This design was run with modified .lib files in place of the original ASAP7 PDK's. Gate delays, capacitances and power were changed (see the excerpt below), so these are not the results of the original ASAP7. The PDK's .lef, .gds and wire RC files are unchanged.

$ cat src/rtl/uc_arbiter_mc.sv
// uc_arbiter_mc
// Collects unit literals for the SAT engine array. Literals are preloaded from
// memory (LOAD), then taken from NUM_ENGINE engines under round-robin
// arbitration (RUN). Every accepted literal is registered once, then checked
// against a per-variable polarity table on the following cycle. The check
// drops illegal and duplicate literals, flags a conflict on opposite
// polarity, and pushes new literals into a DEPTH-entry broadcast FIFO.
//
// Ports
//   clk, rst          : rising-edge clock, asynchronous active-low reset
//   clear             : synchronous restart to LOAD (table, FIFO, counters)
//   mem_valid/mem_lit : preload literal, accepted when mem_ready is high
//   mem_done          : preload complete, moves LOAD -> RUN
//   eng_valid/eng_lit : per-engine literal, engine i at [i*LIT_W +: LIT_W]
//   eng_ready         : one-hot (or zero) grant to the winning engine
//   out_valid/out_lit : FIFO head, popped on out_valid & out_ready
//   conflict          : sticky conflict flag, conflict_var = its variable
//   idle              : RUN with nothing queued, in flight or requested
//   uc_count          : number of unique literals recorded
module uc_arbiter_mc #(
  parameter int NUM_ENGINE = 4,
  parameter int LIT_W      = 10,
  parameter int DEPTH      = 64
) (
  input  logic                       clk,
  input  logic                       rst,
  input  logic                       clear,
  input  logic                       mem_valid,
  input  logic [LIT_W-1:0]           mem_lit,
  input  logic                       mem_done,
  output logic                       mem_ready,
  input  logic [NUM_ENGINE-1:0]      eng_valid,
  input  logic [NUM_ENGINE*LIT_W-1:0] eng_lit,
  output logic [NUM_ENGINE-1:0]      eng_ready,
  output logic                       out_valid,
  output logic [LIT_W-1:0]           out_lit,
  input  logic                       out_ready,
  output logic                       conflict,
  output logic [LIT_W-2:0]           conflict_var,
  output logic                       idle,
  output logic [LIT_W-1:0]           uc_count
);

  localparam int NVAR = 1 << (LIT_W - 1);
  localparam int AW   = $clog2(DEPTH);
  localparam int GW   = (NUM_ENGINE > 1) ? $clog2(NUM_ENGINE) : 1;

  localparam logic [1:0] ST_LOAD     = 2'd0;
  localparam logic [1:0] ST_RUN      = 2'd1;
  localparam logic [1:0] ST_CONFLICT = 2'd2;

  // 0 and -2^(LIT_W-1) both have all magnitude bits clear.
  function automatic logic lit_illegal(input logic [LIT_W-1:0] lit);
    return (lit[LIT_W-2:0] == {(LIT_W-1){1'b0}});
  endfunction

  // Low bits of the two's-complement negation depend only on the low bits.
  function automatic logic [LIT_W-2:0] lit_var(input logic [LIT_W-1:0] lit);
    return lit[LIT_W-1] ? (~lit[LIT_W-2:0] + {{(LIT_W-2){1'b0}}, 1'b1}) : lit[LIT_W-2:0];
  endfunction

  logic [1:0]       state_q, state_d;
  logic             ready_en_q, ready_en_d;
  logic [GW-1:0]    last_grant_q, last_grant_d;
  logic             acc_valid_q, acc_valid_d;
  logic [LIT_W-1:0] acc_lit_q, acc_lit_d;
  logic [NVAR-1:0]  pos_q, pos_d, neg_q, neg_d;
  logic [AW-1:0]    wr_ptr_q, wr_ptr_d, rd_ptr_q, rd_ptr_d;
  logic [AW:0]      count_q, count_d;
  logic [LIT_W-1:0] uc_count_q, uc_count_d;
  logic             conflict_q, conflict_d;
  logic [LIT_W-2:0] conflict_var_q, conflict_var_d;
  logic [LIT_W-1:0] fifo_mem_q [DEPTH];

  logic [LIT_W-1:0] eng_lit_arr_s [NUM_ENGINE];
  logic [GW-1:0]    gnt_idx_s, cand_s;
  logic             gnt_found_s, take_s;
  logic             full_s, mem_fire_s, eng_fire_s, pop_s, out_valid_s;
  logic [NUM_ENGINE-1:0] eng_ready_s;
  logic [LIT_W-2:0] chk_var_s;
  logic             chk_neg_s, proc_s, dup_s, opp_s, push_s, conf_s;

  for (genvar g = 0; g < NUM_ENGINE; g++) begin : g_unpack
    assign eng_lit_arr_s[g] = eng_lit[g*LIT_W +: LIT_W];
  end

  // Round-robin search starting one past the last accepted engine.
  always_comb begin
    gnt_found_s = 1'b0;
    gnt_idx_s   = last_grant_q;
    cand_s      = last_grant_q;
    take_s      = 1'b0;
    for (int k = 1; k <= NUM_ENGINE; k++) begin
      cand_s      = GW'((int'(last_grant_q) + k) % NUM_ENGINE);
      take_s      = !gnt_found_s && eng_valid[cand_s];
      gnt_idx_s   = take_s ? cand_s : gnt_idx_s;
      gnt_found_s = gnt_found_s | take_s;
    end
  end

  // Handshakes and the registered-literal check against the polarity table.
  always_comb begin
    // The literal waiting in the check stage counts against FIFO space.
    full_s      = (count_q + {{AW{1'b0}}, acc_valid_q}) >= (AW+1)'(DEPTH);
    out_valid_s = ready_en_q && (state_q != ST_CONFLICT) && (count_q != {(AW+1){1'b0}});
    pop_s       = out_valid_s && out_ready;
    mem_ready   = ready_en_q && (state_q == ST_LOAD) && !full_s;
    eng_ready_s = {NUM_ENGINE{1'b0}};
    if (ready_en_q && (state_q == ST_RUN) && !full_s && gnt_found_s) begin
      eng_ready_s[gnt_idx_s] = 1'b1;
    end else begin
      eng_ready_s = {NUM_ENGINE{1'b0}};
    end
    mem_fire_s = mem_valid && mem_ready;
    eng_fire_s = |(eng_valid & eng_ready_s);

    chk_var_s = lit_var(acc_lit_q);
    chk_neg_s = acc_lit_q[LIT_W-1];
    proc_s    = acc_valid_q && (state_q != ST_CONFLICT) && !lit_illegal(acc_lit_q);
    dup_s     = proc_s && (chk_neg_s ? neg_q[chk_var_s] : pos_q[chk_var_s]);
    opp_s     = proc_s && (chk_neg_s ? pos_q[chk_var_s] : neg_q[chk_var_s]);
    conf_s    = opp_s && !dup_s;
    push_s    = proc_s && !dup_s && !opp_s;
  end

  // Next-state computation; clear overrides every other input.
  always_comb begin
    state_d        = state_q;
    ready_en_d     = 1'b1;
    last_grant_d   = last_grant_q;
    acc_valid_d    = 1'b0;
    acc_lit_d      = acc_lit_q;
    pos_d          = pos_q;
    neg_d          = neg_q;
    wr_ptr_d       = wr_ptr_q;
    rd_ptr_d       = rd_ptr_q;
    count_d        = count_q;
    uc_count_d     = uc_count_q;
    conflict_d     = conflict_q;
    conflict_var_d = conflict_var_q;
    if (clear) begin
      state_d        = ST_LOAD;
      last_grant_d   = GW'(NUM_ENGINE - 1);
      acc_lit_d      = {LIT_W{1'b0}};
      pos_d          = {NVAR{1'b0}};
      neg_d          = {NVAR{1'b0}};
      wr_ptr_d       = {AW{1'b0}};
      rd_ptr_d       = {AW{1'b0}};
      count_d        = {(AW+1){1'b0}};
      uc_count_d     = {LIT_W{1'b0}};
      conflict_d     = 1'b0;
      conflict_var_d = {(LIT_W-1){1'b0}};
    end else begin
      case (state_q)
        ST_LOAD:     state_d = conf_s ? ST_CONFLICT : (mem_done ? ST_RUN : ST_LOAD);
        ST_RUN:      state_d = conf_s ? ST_CONFLICT : ST_RUN;
        ST_CONFLICT: state_d = ST_CONFLICT;
        default:     state_d = ST_LOAD;
      endcase
      acc_valid_d = mem_fire_s || eng_fire_s;
      acc_lit_d   = mem_fire_s ? mem_lit : eng_lit_arr_s[gnt_idx_s];
      if (eng_fire_s) begin
        last_grant_d = gnt_idx_s;
      end else begin
        last_grant_d = last_grant_q;
      end
      if (push_s) begin
        if (chk_neg_s) begin
          neg_d[chk_var_s] = 1'b1;
        end else begin
          pos_d[chk_var_s] = 1'b1;
        end
        wr_ptr_d   = wr_ptr_q + {{(AW-1){1'b0}}, 1'b1};
        uc_count_d = uc_count_q + {{(LIT_W-1){1'b0}}, 1'b1};
      end else begin
        wr_ptr_d   = wr_ptr_q;
        uc_count_d = uc_count_q;
      end
      if (pop_s) begin
        rd_ptr_d = rd_ptr_q + {{(AW-1){1'b0}}, 1'b1};
      end else begin
        rd_ptr_d = rd_ptr_q;
      end
      count_d = count_q + {{AW{1'b0}}, push_s} - {{AW{1'b0}}, pop_s};
      if (conf_s) begin
        conflict_d     = 1'b1;
        conflict_var_d = chk_var_s;
      end else begin
        conflict_d     = conflict_q;
        conflict_var_d = conflict_var_q;
      end
    end
  end

  // State, table, FIFO pointers and counters.
  always_ff @(posedge clk or negedge rst) begin
    if (!rst) begin
      state_q        <= ST_LOAD;
      ready_en_q     <= 1'b0;
      last_grant_q   <= GW'(NUM_ENGINE - 1);
      acc_valid_q    <= 1'b0;
      acc_lit_q      <= {LIT_W{1'b0}};
      pos_q          <= {NVAR{1'b0}};
      neg_q          <= {NVAR{1'b0}};
      wr_ptr_q       <= {AW{1'b0}};
      rd_ptr_q       <= {AW{1'b0}};
      count_q        <= {(AW+1){1'b0}};
      uc_count_q     <= {LIT_W{1'b0}};
      conflict_q     <= 1'b0;
      conflict_var_q <= {(LIT_W-1){1'b0}};
    end else begin
      state_q        <= state_d;
      ready_en_q     <= ready_en_d;
      last_grant_q   <= last_grant_d;
      acc_valid_q    <= acc_valid_d;
      acc_lit_q      <= acc_lit_d;
      pos_q          <= pos_d;
      neg_q          <= neg_d;
      wr_ptr_q       <= wr_ptr_d;
      rd_ptr_q       <= rd_ptr_d;
      count_q        <= count_d;
      uc_count_q     <= uc_count_d;
      conflict_q     <= conflict_d;
      conflict_var_q <= conflict_var_d;
    end
  end

  // FIFO storage; contents are only observed through the counted pointers.
  always_ff @(posedge clk) begin
    if (push_s && !clear) begin
      fifo_mem_q[wr_ptr_q] <= acc_lit_q;
    end
  end

  assign eng_ready    = eng_ready_s;
  assign out_valid    = out_valid_s;
  assign out_lit      = out_valid_s ? fifo_mem_q[rd_ptr_q] : {LIT_W{1'b0}};
  assign conflict     = conflict_q;
  assign conflict_var = conflict_var_q;
  assign uc_count     = uc_count_q;
  assign idle         = ready_en_q && (state_q == ST_RUN) && (count_q == {(AW+1){1'b0}})
                        && !acc_valid_q && !(|eng_valid);

endmodule
$ cat config.mk
export PLATFORM = asap7
export DESIGN_NAME = uc_arbiter_mc
export DESIGN_NICKNAME = d
export VERILOG_FILES = /design/src/rtl/uc_arbiter_mc.sv
export SDC_FILE = /design/constraint.sdc
export NUM_CORES = 2
export LEC_CHECK = 0
export ABC_AREA = 1
export BC_NLDM_LIB_FILES = /design/modified/asap7sc7p5t_AO_RVT_FF_nldm_211120.lib /design/modified/asap7sc7p5t_INVBUF_RVT_FF_nldm_220122.lib /design/modified/asap7sc7p5t_OA_RVT_FF_nldm_211120.lib /design/modified/asap7sc7p5t_SIMPLE_RVT_FF_nldm_211120.lib /design/modified/asap7sc7p5t_SEQ_RVT_FF_nldm_220123.lib
export BUFFER_PORTS_ARGS = -buffer_cell BUFx2_ASAP7_75t_R
export CAP_MARGIN = 15
export CORE_AREA = 0.8 0.8 75.6 75.8
export CORNER = BC
export CTS_CLUSTER_DIAMETER = 50
export CTS_CLUSTER_SIZE = 10
export DETAILED_ROUTE_END_ITERATION = 10
export DIE_AREA = 0 0 76.4 76.6
export PLACE_DENSITY = 0.5
export SYNTH_ARGS = -nofsm -noshare
export SYNTH_HDL_FRONTEND = slang
export SYNTH_SLANG_ARGS = --single-unit
$ cat constraint.sdc
# times in ps, capacitances in fF
create_clock -name clk -period 400 [get_ports clk]
set_input_delay 80 -clock clk [delete_from_list [all_inputs] [get_ports clk]]
set_output_delay 80 -clock clk [all_outputs]
set_load 5 [all_outputs]
$ cat asap7_excerpts/config.mk
# From asap7/config.mk (excerpt)
# A value set with ?= is a default, which the design's own settings replace.
export DONT_USE_CELLS          = *x1p*_ASAP7* *xp*_ASAP7*
export DONT_USE_CELLS          += SDF* ICG*
export MIN_ROUTING_LAYER       ?= M2
export MIN_CLK_ROUTING_LAYER   ?= M4
export MAX_ROUTING_LAYER       ?= M7
$ cat asap7_excerpts/tech.lef
# From asap7/lef/asap7_tech_1x_201209.lef (excerpt)
LAYER M2
  TYPE ROUTING ;
  DIRECTION HORIZONTAL ;
  WIDTH 0.018 ;
  PITCH 0.045 0.036 ;
END M2
LAYER M3
  TYPE ROUTING ;
  DIRECTION VERTICAL ;
  PITCH 0.036 ;
  WIDTH 0.018 ;
END M3
LAYER M4
  TYPE ROUTING ;
  DIRECTION HORIZONTAL ;
  PITCH 0.048 ;
  WIDTH 0.024 ;
END M4
LAYER M5
  TYPE ROUTING ;
  DIRECTION VERTICAL ;
  PITCH 0.048 ;
  WIDTH 0.024 ;
END M5
LAYER M6
  TYPE ROUTING ;
  DIRECTION HORIZONTAL ;
  PITCH 0.064 ;
  WIDTH 0.032 ;
END M6
LAYER M7
  TYPE ROUTING ;
  DIRECTION VERTICAL ;
  PITCH 0.064 ;
  WIDTH 0.032 ;
  TYPE ROUTING ;
  DIRECTION VERTICAL ;
END M7
# From asap7/lef/asap7sc7p5t_28_R_1x_220121a.lef (excerpt)
SITE asap7sc7p5t
  CLASS CORE ;
  SIZE 0.054 BY 0.270 ;
END asap7sc7p5t
$ cat asap7_excerpts/setRC.tcl
# From asap7/setRC.tcl (excerpt)
# kohm/um and fF/um, for estimates until the routed wires are extracted.
set_layer_rc -layer M2 -resistance 4.62311E-02 -capacitance 1.84542E-01
set_layer_rc -layer M3 -resistance 3.63251E-02 -capacitance 1.53955E-01
set_layer_rc -layer M4 -resistance 2.03083E-02 -capacitance 1.89434E-01
set_layer_rc -layer M5 -resistance 1.93005E-02 -capacitance 1.71593E-01
set_layer_rc -layer M6 -resistance 1.18619E-02 -capacitance 1.76146E-01
set_layer_rc -layer M7 -resistance 1.25311E-02 -capacitance 1.47030E-01
set_wire_rc -signal -resistance 3.23151E-02 -capacitance 1.73323E-01
set_wire_rc -clock -resistance 5.13971E-02 -capacitance 1.44549E-01
$ cat asap7_excerpts/modified/cells.lib
/* Modified .lib (not the original ASAP7 values) */
/* Excerpt of the modified library that the flow read. It holds, for a selection of cell families,
   the type with the most instances after synthesis. Some cells of the worst setup path after
   synthesis are included. Some of that path's arcs have their delay table, with only the index
   points near the path's slews and loads. Where several tables fit an arc's edges, the slowest sets
   its delay; tables that set no delay on this path are left out. The other tables are samples, cut
   to their first index points. Units and nominal conditions, the same in each file, are given once.
   Everything else is left out. */
/* /design/modified/asap7sc7p5t_AO_RVT_FF_nldm_211120.lib (modified) */
library (asap7sc7p5t_AO_RVT_FF_nldm_211120) {
  delay_model : table_lookup;
  capacitive_load_unit (1,ff);
  leakage_power_unit : "1pW";
  time_unit : "1ps";
  voltage_unit : "1V";
  input_threshold_pct_fall : 50;
  input_threshold_pct_rise : 50;
  nom_voltage : 0.77;
  output_threshold_pct_fall : 50;
  output_threshold_pct_rise : 50;
  slew_lower_threshold_pct_fall : 10;
  slew_lower_threshold_pct_rise : 10;
  slew_upper_threshold_pct_fall : 90;
  slew_upper_threshold_pct_rise : 90;
  lu_table_template (delay_template_7x7_x1) {
    variable_1 : input_net_transition;
    variable_2 : total_output_net_capacitance;
  }
  cell (AO21x1_ASAP7_75t_R) {
    area : 0.08748;
    leakage_power () {
      value : 112.361;
    }
    pin (Y) {
      direction : output;
      function : "(A1 * A2) + (B)";
    }
    pin (A1) {
      direction : input;
      capacitance : 0.694409;
      rise_capacitance : 0.694409;
      fall_capacitance : 0.684989;
    }
    pin (A2) {
      direction : input;
      capacitance : 0.710274;
      rise_capacitance : 0.710274;
      fall_capacitance : 0.710081;
    }
    pin (B) {
      direction : input;
      capacitance : 0.710599;
      rise_capacitance : 0.702036;
      fall_capacitance : 0.710599;
    }
  }
  cell (AOI21x1_ASAP7_75t_R) {
    area : 0.11664;
    pin (Y) {
      direction : output;
      function : "(!A1 * !B) + (!A2 * !B)";
      timing () {
        related_pin : "B";
        timing_sense : negative_unate;
        timing_type : combinational;
        when : "(A1 * !A2)";
        cell_rise (delay_template_7x7_x1) {
          index_1 ("10, 20");
          index_2 ("0.36, 0.72");
          values ( \
            "6.68152, 7.50701", \
            "8.39703, 9.49877" \
          );
        }
      }
    }
    pin (A1) {
      direction : input;
      capacitance : 1.38856;
      rise_capacitance : 1.37007;
      fall_capacitance : 1.38856;
    }
    pin (A2) {
      direction : input;
      capacitance : 1.22054;
      rise_capacitance : 1.2195;
      fall_capacitance : 1.22054;
    }
    pin (B) {
      direction : input;
      capacitance : 1.39061;
      rise_capacitance : 1.39061;
      fall_capacitance : 1.38783;
    }
  }
}
/* /design/modified/asap7sc7p5t_INVBUF_RVT_FF_nldm_220122.lib (modified) */
library (asap7sc7p5t_INVBUF_RVT_FF_nldm_211120) {
  lu_table_template (delay_template_7x7_x1) {
    variable_1 : input_net_transition;
    variable_2 : total_output_net_capacitance;
  }
  cell (BUFx2_ASAP7_75t_R) {
    area : 0.0729;
    leakage_power () {
      value : 130.468;
    }
    pin (Y) {
      direction : output;
      function : "A";
      timing () {
        related_pin : "A";
        timing_sense : positive_unate;
        timing_type : combinational;
        cell_fall (delay_template_7x7_x1) {
          index_1 ("5, 10");
          index_2 ("2.88, 5.76, 11.52");
          values ( \
            "10.4557, 13.0121, 17.6632", \
            "11.5542, 14.091, 18.7407" \
          );
        }
      }
    }
    pin (A) {
      direction : input;
      capacitance : 0.663598;
      rise_capacitance : 0.663598;
      fall_capacitance : 0.663212;
    }
  }
  cell (INVx1_ASAP7_75t_R) {
    area : 0.04374;
    leakage_power () {
      value : 61.9708;
    }
    pin (Y) {
      direction : output;
      function : "!A";
      timing () {
        related_pin : "A";
        timing_sense : negative_unate;
        timing_type : combinational;
        cell_rise (delay_template_7x7_x1) {
          index_1 ("5, 10, 20");
          index_2 ("1.44, 2.88");
          values ( \
            "6.03971, 9.29781", \
            "7.45655, 10.7", \
            "9.82141, 13.6632" \
          );
        }
      }
    }
    pin (A) {
      direction : input;
      capacitance : 0.540136;
      rise_capacitance : 0.540106;
      fall_capacitance : 0.540136;
    }
  }
}
/* /design/modified/asap7sc7p5t_OA_RVT_FF_nldm_211120.lib (modified) */
library (asap7sc7p5t_OA_RVT_FF_nldm_211120) {
  lu_table_template (delay_template_7x7_x1) {
    variable_1 : input_net_transition;
    variable_2 : total_output_net_capacitance;
  }
  power_lut_template (power_template_7x7_x1) {
    variable_1 : input_transition_time;
    variable_2 : total_output_net_capacitance;
  }
  cell (OA21x2_ASAP7_75t_R) {
    area : 0.10206;
    leakage_power () {
      value : 145.623;
    }
    pin (Y) {
      direction : output;
      function : "(A1 * B) + (A2 * B)";
      internal_power () {
        related_pin : "B";
        when : "(!A1 * A2)";
        rise_power (power_template_7x7_x1) {
          index_1 ("5, 10");
          index_2 ("1.44, 2.88, 5.76");
          values ( \
            "0.192357, 0.201259, 0.211179", \
            "0.18713, 0.195441, 0.205888" \
          );
        }
      }
    }
    pin (A1) {
      direction : input;
      capacitance : 0.513236;
      rise_capacitance : 0.5064;
      fall_capacitance : 0.513236;
    }
    pin (A2) {
      direction : input;
      capacitance : 0.538247;
      rise_capacitance : 0.538247;
      fall_capacitance : 0.538189;
    }
    pin (B) {
      direction : input;
      capacitance : 0.528146;
      rise_capacitance : 0.528146;
      fall_capacitance : 0.522279;
    }
  }
  cell (OAI21x1_ASAP7_75t_R) {
    area : 0.11664;
    pin (Y) {
      direction : output;
      function : "(!A1 * !A2) + (!B)";
      timing () {
        related_pin : "A2";
        timing_sense : negative_unate;
        timing_type : combinational;
        cell_fall (delay_template_7x7_x1) {
          index_1 ("5, 10, 20, 40");
          index_2 ("0.72, 1.44, 2.88, 5.76, 11.52");
          values ( \
            "4.78975, 5.94773, 8.21785, 12.707, 21.6582", \
            "5.49111, 6.72585, 9.00799, 13.5168, 22.4602", \
            "6.52514, 7.92028, 10.4256, 15.1001, 24.049", \
            "7.93135, 9.65476, 12.6194, 17.805, 27.264" \
          );
        }
      }
    }
    pin (A1) {
      direction : input;
      capacitance : 1.02854;
      rise_capacitance : 1.02854;
      fall_capacitance : 1.01668;
    }
    pin (A2) {
      direction : input;
      capacitance : 0.895504;
      rise_capacitance : 0.894416;
      fall_capacitance : 0.895504;
    }
    pin (B) {
      direction : input;
      capacitance : 1.14448;
      rise_capacitance : 1.14396;
      fall_capacitance : 1.14448;
    }
  }
}
/* /design/modified/asap7sc7p5t_SIMPLE_RVT_FF_nldm_211120.lib (modified) */
library (asap7sc7p5t_SIMPLE_RVT_FF_nldm_250407) {
  lu_table_template (delay_template_7x7) {
    variable_1 : input_net_transition;
    variable_2 : total_output_net_capacitance;
  }
  power_lut_template (power_template_7x7) {
    variable_1 : input_transition_time;
    variable_2 : total_output_net_capacitance;
  }
  cell (AND3x1_ASAP7_75t_R) {
    area : 0.08748;
    cell_leakage_power : 85.7615;
    leakage_power () {
      value : 85.7615;
    }
    pin (Y) {
      direction : output;
      function : "(A * B * C)";
    }
    pin (A) {
      direction : input;
      capacitance : 0.738254;
      rise_capacitance : 0.737237;
      fall_capacitance : 0.738254;
    }
    pin (B) {
      direction : input;
      capacitance : 0.692065;
      rise_capacitance : 0.692065;
      fall_capacitance : 0.679442;
    }
    pin (C) {
      direction : input;
      capacitance : 0.729321;
      rise_capacitance : 0.729321;
      fall_capacitance : 0.71583;
    }
  }
  cell (AND4x1_ASAP7_75t_R) {
    area : 0.10206;
    pin (Y) {
      direction : output;
      function : "(A * B * C * D)";
      timing () {
        related_pin : "B";
        timing_sense : positive_unate;
        timing_type : combinational;
        cell_rise (delay_template_7x7) {
          index_1 ("20, 40");
          index_2 ("0.72, 1.44, 2.88, 5.76");
          values ( \
            "14.1622, 15.9189, 18.8666, 23.9848", \
            "16.0547, 17.8618, 20.8729, 26.0926" \
          );
        }
      }
    }
    pin (A) {
      direction : input;
      capacitance : 0.743077;
      rise_capacitance : 0.741718;
      fall_capacitance : 0.743077;
    }
    pin (B) {
      direction : input;
      capacitance : 0.693661;
      rise_capacitance : 0.693661;
      fall_capacitance : 0.681747;
    }
    pin (C) {
      direction : input;
      capacitance : 0.691685;
      rise_capacitance : 0.691685;
      fall_capacitance : 0.678714;
    }
    pin (D) {
      direction : input;
      capacitance : 0.711963;
      rise_capacitance : 0.711963;
      fall_capacitance : 0.698168;
    }
  }
  cell (FAx1_ASAP7_75t_R) {
    area : 0.20412;
    cell_leakage_power : 216.691;
    leakage_power () {
      value : 216.691;
    }
    pin (CON) {
      direction : output;
      function : "(!A * !B) + (!A * !CI) + (!B * !CI)";
      timing () {
        related_pin : "CI";
        timing_sense : negative_unate;
        timing_type : combinational;
        when : "(!A * B)";
        cell_rise (delay_template_7x7) {
          index_1 ("20, 40, 80");
          index_2 ("1.44, 2.88");
          values ( \
            "16.4038, 22.1289", \
            "20.8257, 26.8913", \
            "27.0392, 34.8898" \
          );
        }
      }
    }
    pin (SN) {
      direction : output;
      function : "(A * B * !CI) + (A * !B * CI) + (!A * B * CI) + (!A * !B * !CI)";
    }
    pin (A) {
      direction : input;
      capacitance : 1.79809;
      rise_capacitance : 1.79809;
      fall_capacitance : 1.79643;
    }
    pin (B) {
      direction : input;
      capacitance : 1.97294;
      rise_capacitance : 1.97006;
      fall_capacitance : 1.97294;
    }
    pin (CI) {
      direction : input;
      capacitance : 1.45314;
      rise_capacitance : 1.45116;
      fall_capacitance : 1.45314;
    }
  }
  cell (NAND2x1_ASAP7_75t_R) {
    area : 0.08748;
    cell_leakage_power : 75.2135;
    leakage_power () {
      value : 75.2135;
    }
    pin (Y) {
      direction : output;
      function : "(!A) + (!B)";
      timing () {
        related_pin : "B";
        timing_sense : negative_unate;
        timing_type : combinational;
        cell_fall (delay_template_7x7) {
          index_1 ("10, 20");
          index_2 ("0.72, 1.44, 2.88");
          values ( \
            "5.03383, 6.51795, 8.96378", \
            "6.09644, 8.06652, 11.1973" \
          );
        }
      }
    }
    pin (A) {
      direction : input;
      capacitance : 1.17609;
      rise_capacitance : 1.17609;
      fall_capacitance : 1.13939;
    }
    pin (B) {
      direction : input;
      capacitance : 1.1778;
      rise_capacitance : 1.17604;
      fall_capacitance : 1.1778;
    }
  }
  cell (NOR2x1_ASAP7_75t_R) {
    area : 0.08748;
    cell_leakage_power : 58.7173;
    leakage_power () {
      value : 58.7173;
    }
    pin (Y) {
      direction : output;
      function : "(!A * !B)";
      internal_power () {
        related_pin : "B";
        rise_power (power_template_7x7) {
          index_1 ("5, 10");
          index_2 ("0.72, 1.44, 2.88");
          values ( \
            "0.728471, 0.745306, 0.758846", \
            "0.709754, 0.723715, 0.742114" \
          );
        }
      }
    }
    pin (A) {
      direction : input;
      capacitance : 0.904235;
      rise_capacitance : 0.873783;
      fall_capacitance : 0.904235;
    }
    pin (B) {
      direction : input;
      capacitance : 0.916478;
      rise_capacitance : 0.916478;
      fall_capacitance : 0.914851;
    }
  }
  cell (NOR2x2_ASAP7_75t_R) {
    area : 0.1458;
    pin (Y) {
      direction : output;
      function : "(!A * !B)";
      timing () {
        related_pin : "A";
        timing_sense : negative_unate;
        timing_type : combinational;
        cell_fall (delay_template_7x7) {
          index_1 ("10, 20, 40");
          index_2 ("2.88, 5.76, 11.52");
          values ( \
            "6.46664, 8.66067, 12.9491", \
            "8.2026, 10.6394, 14.9597", \
            "10.5894, 13.7511, 18.8941" \
          );
        }
      }
    }
    pin (A) {
      direction : input;
      capacitance : 1.7499;
      rise_capacitance : 1.69219;
      fall_capacitance : 1.7499;
    }
    pin (B) {
      direction : input;
      capacitance : 1.84806;
      rise_capacitance : 1.84806;
      fall_capacitance : 1.84456;
    }
  }
  cell (OR2x2_ASAP7_75t_R) {
    area : 0.08748;
    cell_leakage_power : 196.51;
    leakage_power () {
      value : 196.51;
    }
    pin (Y) {
      direction : output;
      function : "(A) + (B)";
      timing () {
        related_pin : "A";
        timing_sense : positive_unate;
        timing_type : combinational;
        cell_rise (delay_template_7x7) {
          index_1 ("5, 10");
          index_2 ("1.44, 2.88");
          values ( \
            "9.99859, 11.6473", \
            "11.0911, 12.7355" \
          );
        }
      }
    }
    pin (A) {
      direction : input;
      capacitance : 0.637272;
      rise_capacitance : 0.623277;
      fall_capacitance : 0.637272;
    }
    pin (B) {
      direction : input;
      capacitance : 0.634967;
      rise_capacitance : 0.634967;
      fall_capacitance : 0.634333;
    }
  }
  cell (TIEHIx1_ASAP7_75t_R) {
    area : 0.04374;
    cell_leakage_power : 1.34916;
    leakage_power () {
      value : 1.34916;
    }
    pin (H) {
      direction : output;
      function : "1";
    }
  }
  cell (XOR2x2_ASAP7_75t_R) {
    area : 0.16038;
    cell_leakage_power : 250.775;
    leakage_power () {
      value : 250.775;
    }
    pin (Y) {
      direction : output;
      function : "(A * !B) + (!A * B)";
      timing () {
        related_pin : "A";
        timing_sense : non_unate;
        timing_type : combinational;
        cell_rise (delay_template_7x7) {
          index_1 ("5, 10");
          index_2 ("1.44, 2.88");
          values ( \
            "12.4396, 13.8318", \
            "13.2298, 14.6242" \
          );
        }
      }
    }
    pin (A) {
      direction : input;
      capacitance : 1.01574;
      rise_capacitance : 0.937093;
      fall_capacitance : 1.01574;
    }
    pin (B) {
      direction : input;
      capacitance : 1.10337;
      rise_capacitance : 1.10337;
      fall_capacitance : 1.0967;
    }
  }
}
/* /design/modified/asap7sc7p5t_SEQ_RVT_FF_nldm_220123.lib (modified) */
library (asap7sc7p5t_SEQ_RVT_FF_nldm_220123) {
  lu_table_template (delay_template_7x7) {
    variable_1 : input_net_transition;
    variable_2 : total_output_net_capacitance;
  }
  power_lut_template (passive_power_template_7x1) {
    variable_1 : input_transition_time;
  }
  cell (DFFASRHQNx1_ASAP7_75t_R) {
    area : 0.37908;
    leakage_power () {
      value : 291.727;
    }
    pin (QN) {
      direction : output;
      function : "IQN";
      timing () {
        related_pin : "CLK";
        timing_sense : non_unate;
        timing_type : rising_edge;
        cell_fall (delay_template_7x7) {
          index_1 ("5, 10");
          index_2 ("5.76, 11.52, 23.04");
          values ( \
            "51.3148, 65.4524, 90.6891", \
            "52.7117, 66.8487, 92.0638" \
          );
        }
      }
    }
    pin (CLK) {
      direction : input;
      capacitance : 0.412585;
      rise_capacitance : 0.412585;
      fall_capacitance : 0.412426;
      internal_power () {
        when : "(!D * !RESETN * !SETN * !QN)";
        rise_power (passive_power_template_7x1) {
          index_1 ("5, 10");
          values ( \
            "0.311085, 0.306584" \
          );
        }
      }
    }
    pin (D) {
      direction : input;
      capacitance : 0.511212;
      rise_capacitance : 0.511212;
      fall_capacitance : 0.508819;
    }
    pin (RESETN) {
      direction : input;
      capacitance : 0.658385;
      rise_capacitance : 0.658385;
      fall_capacitance : 0.656248;
    }
    pin (SETN) {
      direction : input;
      capacitance : 0.954857;
      rise_capacitance : 0.95293;
      fall_capacitance : 0.954857;
    }
    ff (IQN,IQNN) {
      clear : "!SETN";
      clocked_on : "CLK";
      next_state : "!D";
      preset : "!RESETN";
    }
  }
}
# results with the modified .lib
* The excerpt's cells in the synthesized netlist
** Cells by type
- NOR2x1 :: count 2763, area 241.707 µm²
- OA21x2 :: count 1797, area 183.402 µm²
- DFFASRHQNx1 :: count 1079, area 409.027 µm²
- INVx1 :: count 875, area 38.272 µm²
- BUFx2 :: count 763, area 55.623 µm²
- AO21x1 :: count 677, area 59.224 µm²
- NAND2x1 :: count 650, area 56.862 µm²
- AOI21x1 :: count 325, area 37.908 µm²
- OAI21x1 :: count 210, area 24.494 µm²
- AND3x1 :: count 201, area 17.583 µm²
- OR2x2 :: count 74, area 6.474 µm²
- XOR2x2 :: count 22, area 3.528 µm²
- AND4x1 :: count 13, area 1.327 µm²
- NOR2x2 :: count 2, area 0.292 µm²
- FAx1 :: count 1, area 0.204 µm²
- TIEHIx1 :: count 1, area 0.044 µm²
- other types (28) :: count 1220, area 255.792 µm²
- all cells :: count 10673, area 1391.763 µm²

* Cell delays on the worst setup path before layout
Ideal clock, no wire load.
** Start of the path
- Path kind :: register -> register
- Launch clock arrival :: 0.0 ps
** Arc by arc
- DFFASRHQNx1 :: arc CLK to QN, transitions rise to fall, input slew 0.0 ps, fanout 6, load capacitance 7.73 fF, cell delay 54.8 ps
- INVx3 :: arc A to Y, transitions fall to rise, input slew 45.0 ps, fanout 5, load capacitance 4.03 fF, cell delay 12.9 ps
- NAND2x1 :: arc B to Y, transitions rise to fall, input slew 15.7 ps, fanout 2, load capacitance 1.68 fF, cell delay 7.9 ps
- INVx1 :: arc A to Y, transitions fall to rise, input slew 10.3 ps, fanout 2, load capacitance 2.77 fF, cell delay 10.6 ps
- NOR2x2 :: arc A to Y, transitions rise to fall, input slew 15.9 ps, fanout 8, load capacitance 6.16 fF, cell delay 10.1 ps
- BUFx3 :: arc A to Y, transitions fall to fall, input slew 13.2 ps, fanout 10, load capacitance 6.91 fF, cell delay 13.4 ps
- BUFx2 :: arc A to Y, transitions fall to fall, input slew 9.8 ps, fanout 10, load capacitance 9.07 fF, cell delay 16.7 ps
- NOR2x1 :: arc B to Y, transitions fall to rise, input slew 16.9 ps, fanout 1, load capacitance 0.89 fF, cell delay 5.8 ps
- OAI21x1 :: arc A2 to Y, transitions rise to fall, input slew 7.4 ps, fanout 1, load capacitance 1.22 fF, cell delay 6.0 ps
- AOI21x1 :: arc A2 to Y, transitions fall to rise, input slew 9.9 ps, fanout 1, load capacitance 0.87 fF, cell delay 7.6 ps
- NOR2x1 :: arc A to Y, transitions rise to fall, input slew 12.4 ps, fanout 1, load capacitance 0.90 fF, cell delay 6.0 ps
- OAI21x1 :: arc A2 to Y, transitions fall to rise, input slew 6.4 ps, fanout 1, load capacitance 1.12 fF, cell delay 7.0 ps
- NOR3x1 :: arc B to Y, transitions rise to fall, input slew 11.5 ps, fanout 1, load capacitance 1.16 fF, cell delay 7.2 ps
- NOR3x1 :: arc B to Y, transitions fall to rise, input slew 9.1 ps, fanout 1, load capacitance 1.12 fF, cell delay 6.5 ps
- NOR3x1 :: arc B to Y, transitions rise to fall, input slew 9.7 ps, fanout 2, load capacitance 1.53 fF, cell delay 7.4 ps
- OAI21x1 :: arc A2 to Y, transitions fall to rise, input slew 10.9 ps, fanout 5, load capacitance 5.56 fF, cell delay 16.7 ps
- NOR2x2 :: arc B to Y, transitions rise to fall, input slew 29.3 ps, fanout 9, load capacitance 6.94 fF, cell delay 12.2 ps
- NOR2x1 :: arc B to Y, transitions fall to rise, input slew 15.1 ps, fanout 3, load capacitance 3.59 fF, cell delay 10.5 ps
- OAI21x1 :: arc A2 to Y, transitions rise to fall, input slew 15.9 ps, fanout 4, load capacitance 4.54 fF, cell delay 12.5 ps
- FAx1 :: arc CI to CON, transitions fall to rise, input slew 20.3 ps, fanout 3, load capacitance 1.76 fF, cell delay 17.7 ps
- AND4x1 :: arc B to Y, transitions rise to rise, input slew 28.0 ps, fanout 2, load capacitance 1.71 fF, cell delay 17.3 ps
- OA21x2 :: arc A2 to Y, transitions rise to rise, input slew 10.1 ps, fanout 2, load capacitance 2.11 fF, cell delay 13.9 ps
- OAI21x1 :: arc A2 to Y, transitions rise to fall, input slew 8.3 ps, fanout 1, load capacitance 1.39 fF, cell delay 6.4 ps
- AOI21x1 :: arc B to Y, transitions fall to rise, input slew 10.7 ps, fanout 1, load capacitance 0.51 fF, cell delay 7.2 ps
** End of the path
- Arrival time :: 294.2 ps
- Data required time :: 386.5 ps
- Path slack :: 92.3 ps

# results with the modified .lib
==> flow_summary.ini <==
[routing]
first_iter_violations = 1880
routed-via-count = 98100
wl_per_cell_um = 3.31
route.m3.wl_um = 20100
m2Wirelength_um = 17400
first_pass_iters = 4
wl_um = 41200
drc = 0
dr_wl_m4_um = 2930
via_per_inst = 7.87
drtAntennaViolNets = 0

[global_routing]
overflow = 0
grt_start_max_net_pins = 113
grt_pass1_vias = 83200
grtUsageTotal = 0.0814
grt_pass1_wl_um = 57800

[cells_and_area]
antennaDiodeCount = 0
area_growth_syn_to_layout_pct = 10.6
num-fill-cells = 25200
nets = 11700
final_layout_size_suffix_gt1_frac = 0.245

[critical_path]
worst-path-buf-inv = 6
worst_ep_required_time_ps = 454
crit_path_max_incr_delay_ps = 44
critPathKind = flip-flop to flip-flop
cp.arrival_ps = 454
cp_common_cell = NOR2x1
critPathTopFamily = buffers and inverters
cp_cell_sequence = BUFx3 > BUFx6f > BUFx4f > NOR2x1 > INVx1 > OA21x2 > NOR2x1 > OAI21x1 > AOI21x1 > OAI21x1 > OAI21x1 > NOR3x1 > NOR3x1 > NOR2x1 > NAND2x2 > NOR2x2 > AND2x2 > INVx6 > BUFx6f > OA21x2 > NOR2x1
slowest_stage = DFFASRHQNx1
startpoint_type = flip-flop
critPathMaxFanout = 46
crit_path_end_kind = flip-flop

[floorplan]
start_util = 0.249
die_area_mm2 = 0.00585
core_area_mm2 = 0.00559
die_w_um = 76.4
rows = 277
io_pins = 97
dieHeight_um = 76.6

[clock_tree]
htree_levels = 4
clkTransAtPathRegs_ps = 6
cts_buffer_depth = 4
cts_tree = done
numClockSinks = 1719
insertion_delay_ps = 75
clock-root-buffer = BUFx16f
cts_buffers = 193

[pwr]
p_per_area_mw_per_mm2 = 14400
total_power_mw = 22.2
p_leak_nw = 1260
peakVddDrop_mv = 10.7

[sta]
setup_slack_ps = -0.734
slew_headroom = -0.105
finalCriticalPeriod_ps = 401
worst_pin_slew_ps = 354
drv_slew = 35
setup-tns-final_ps = -2.74
grt_setup_unrepaired = yes
min_period_over_period = 1.00
hold_violations = 0
timing.fmax_mhz = 2500
setup_viol = 6
skew_ps = 13.9

[flow_run]
max_cap_viol_count = 0

[synth]
synth_flop_cell = DFFASRHQNx1
synth_top_area_cell = DFFASRHQNx1
postSynthCellCount = 10700
synthesis.area_mm2 = 0.00139
async_flop_share = 0.628
synth_top_area_share = 0.294
ys_seq_elements = 1719
avgSynthCellArea_um2 = 0.130
yosys_warnings = 1
synth_cell_types = 44
synthTopCellsByArea = DFFASRHQNx1 29%, NOR2x1 17%, DFFHQNx1 13%
yosysSeqAreaShare = 0.428

[place]
gp_congestion = 0.572
hpwl_um = 25700
io_buffers = 96

[min_path]
hold_class = primary input to flip-flop

[outcome]
violations = slew limit, setup timing
outcome = complete, but fails checks
## synth_stat cells, types with 34 or more instances
cell type,n
OR2x2,74
DFFASRHQNx1,1079
AO221x1,86
BUFx2,763
AND2x2,131
OAI21x1,210
AND3x1,201
OA21x2,1797
AOI21x1,325
INVx1,875
DFFHQNx1,640
AO21x1,677
INVx2,34
BUFx3,88
NOR2x1,2763
OA211x2,43
NAND2x1,650
NOR3x1,65
## cell type report
type                       count  area [um^2]  share of cell area
clock buffer                 197         84.2              0.0547
timing repair buffer         506         52.5              0.0341
sequential                  1719          596               0.387
inverter                     916         41.2              0.0268
clock inverter                40         4.34             0.00282
multi-input combinational   7173          690               0.448
tap                          833         24.3              0.0158
tie                         1080         47.2              0.0307
## state kept, by name, indices dropped and copies added, names as in the netlist, 6 cells and up
| signal | count |
|---|---|
| fifo_mem_q | 640 |
| neg_q | 512 |
| pos_q | 512 |
| acc_lit_q | 10 |
| uc_count | 10 |
| conflict_var | 9 |
| count_q | 7 |
| rd_ptr_q | 6 |
| wr_ptr_q | 6 |
## worst min-delay path, cell delays in order
cell and delay (ps):
BUFx2 7, OA21x2 11, OA21x2 8
## through the flow
step | cells | util | setup WS, ps | hold slack (ps) | cell area, um^2
global placement | 12200 | 0.259 | 2.72 | 31.2 | 1450
global route | 12500 | 0.275 | -0.295 | 14.6 | 1540
CTS | 12500 | 0.275 | -1.89 | 0.504 | 1540
detailed placement | 12200 | 0.259 | 8.52 | 31.5 | 1450
floorplan | 11800 | - | 92.3 | 30.0 | 1440
finish | 12500 | 0.275 | -0.734 | 25.6 | 1540
## metal layers
layer  up-vias  part of all wire  GRT usage
M1       34900                 -          -
M2       58300              0.42      0.204
M3        4432              0.49      0.167
M4         449             0.071     0.0137
M5           2             0.018     0.0102
M6           0          0.000024          0
M7           -                 0          0
## cell families (layout without fill, tap and decap cells)
| kind of cell | after synthesis | in the layout | synth area share |
|---|---|---|---|
| adder cells (fa/ha/maj) | 1 | 1 | 0.000147 |
| AND/OR/NAND/NOR | 3928 | 3928 | 0.252 |
| AO/OA/AOI/OAI | 3220 | 3220 | 0.241 |
| other | 1 | 1080 | 0.0000314 |
| flip-flops | 1719 | 1719 | 0.428 |
| buffers and inverters | 1780 | 1659 | 0.0761 |
| XOR/XNOR | 24 | 24 | 0.00278 |
## cell usage in the layout, fill, tap and decap left out, drive strengths merged, types with 210 or more instances in the layout
cell	n
BUF	703
NAND2	662
AOI21	325
OAI21	210
DFFHQN	640
DFFASRHQN	1079
OA21	1797
NOR2	2765
TIEHI	1080
AO21	677
INV	950
## repair_timing
| item | in CTS | in global routing |
|---|---|---|
| setup endpoints to repair | 11 | 159 |
| resized for setup | 15 | 29 |
| hold buffers | 2 | 0 |
| pin swaps | 3 | 9 |
| hold endpoints to repair | 2 | 0 |
| setup buffers | 5 | 5 |
## worst paths after layout
| path | depth (start not counted) | slack, ps | start | to |
|---|---|---|---|---|
| max | 21 | -0.7 | acc_lit_q[0] | pos_q[363] |
| min | 3 | 26 | mem_lit[8] | acc_lit_q[8] |
| max reg2reg | 21 | -0.7 | acc_lit_q[0] | pos_q[363] |
| min reg2reg | 1 | 32 | pos_q[0] | pos_q[0] |
| max in group asynchronous | 4 | 166 | rst | pos_q[348] |
| min in group asynchronous | 3 | 51 | rst | pos_q[180] |
## report_power, final
group          total, mW  switching [mW]  internal (mW)
sequential          4.54          0.0736           4.46
combinational       7.75            5.69           2.06
clock               9.93            2.76           7.17
total               22.2            8.52           13.7
Note: power is estimated with default switching activity, not from simulation.
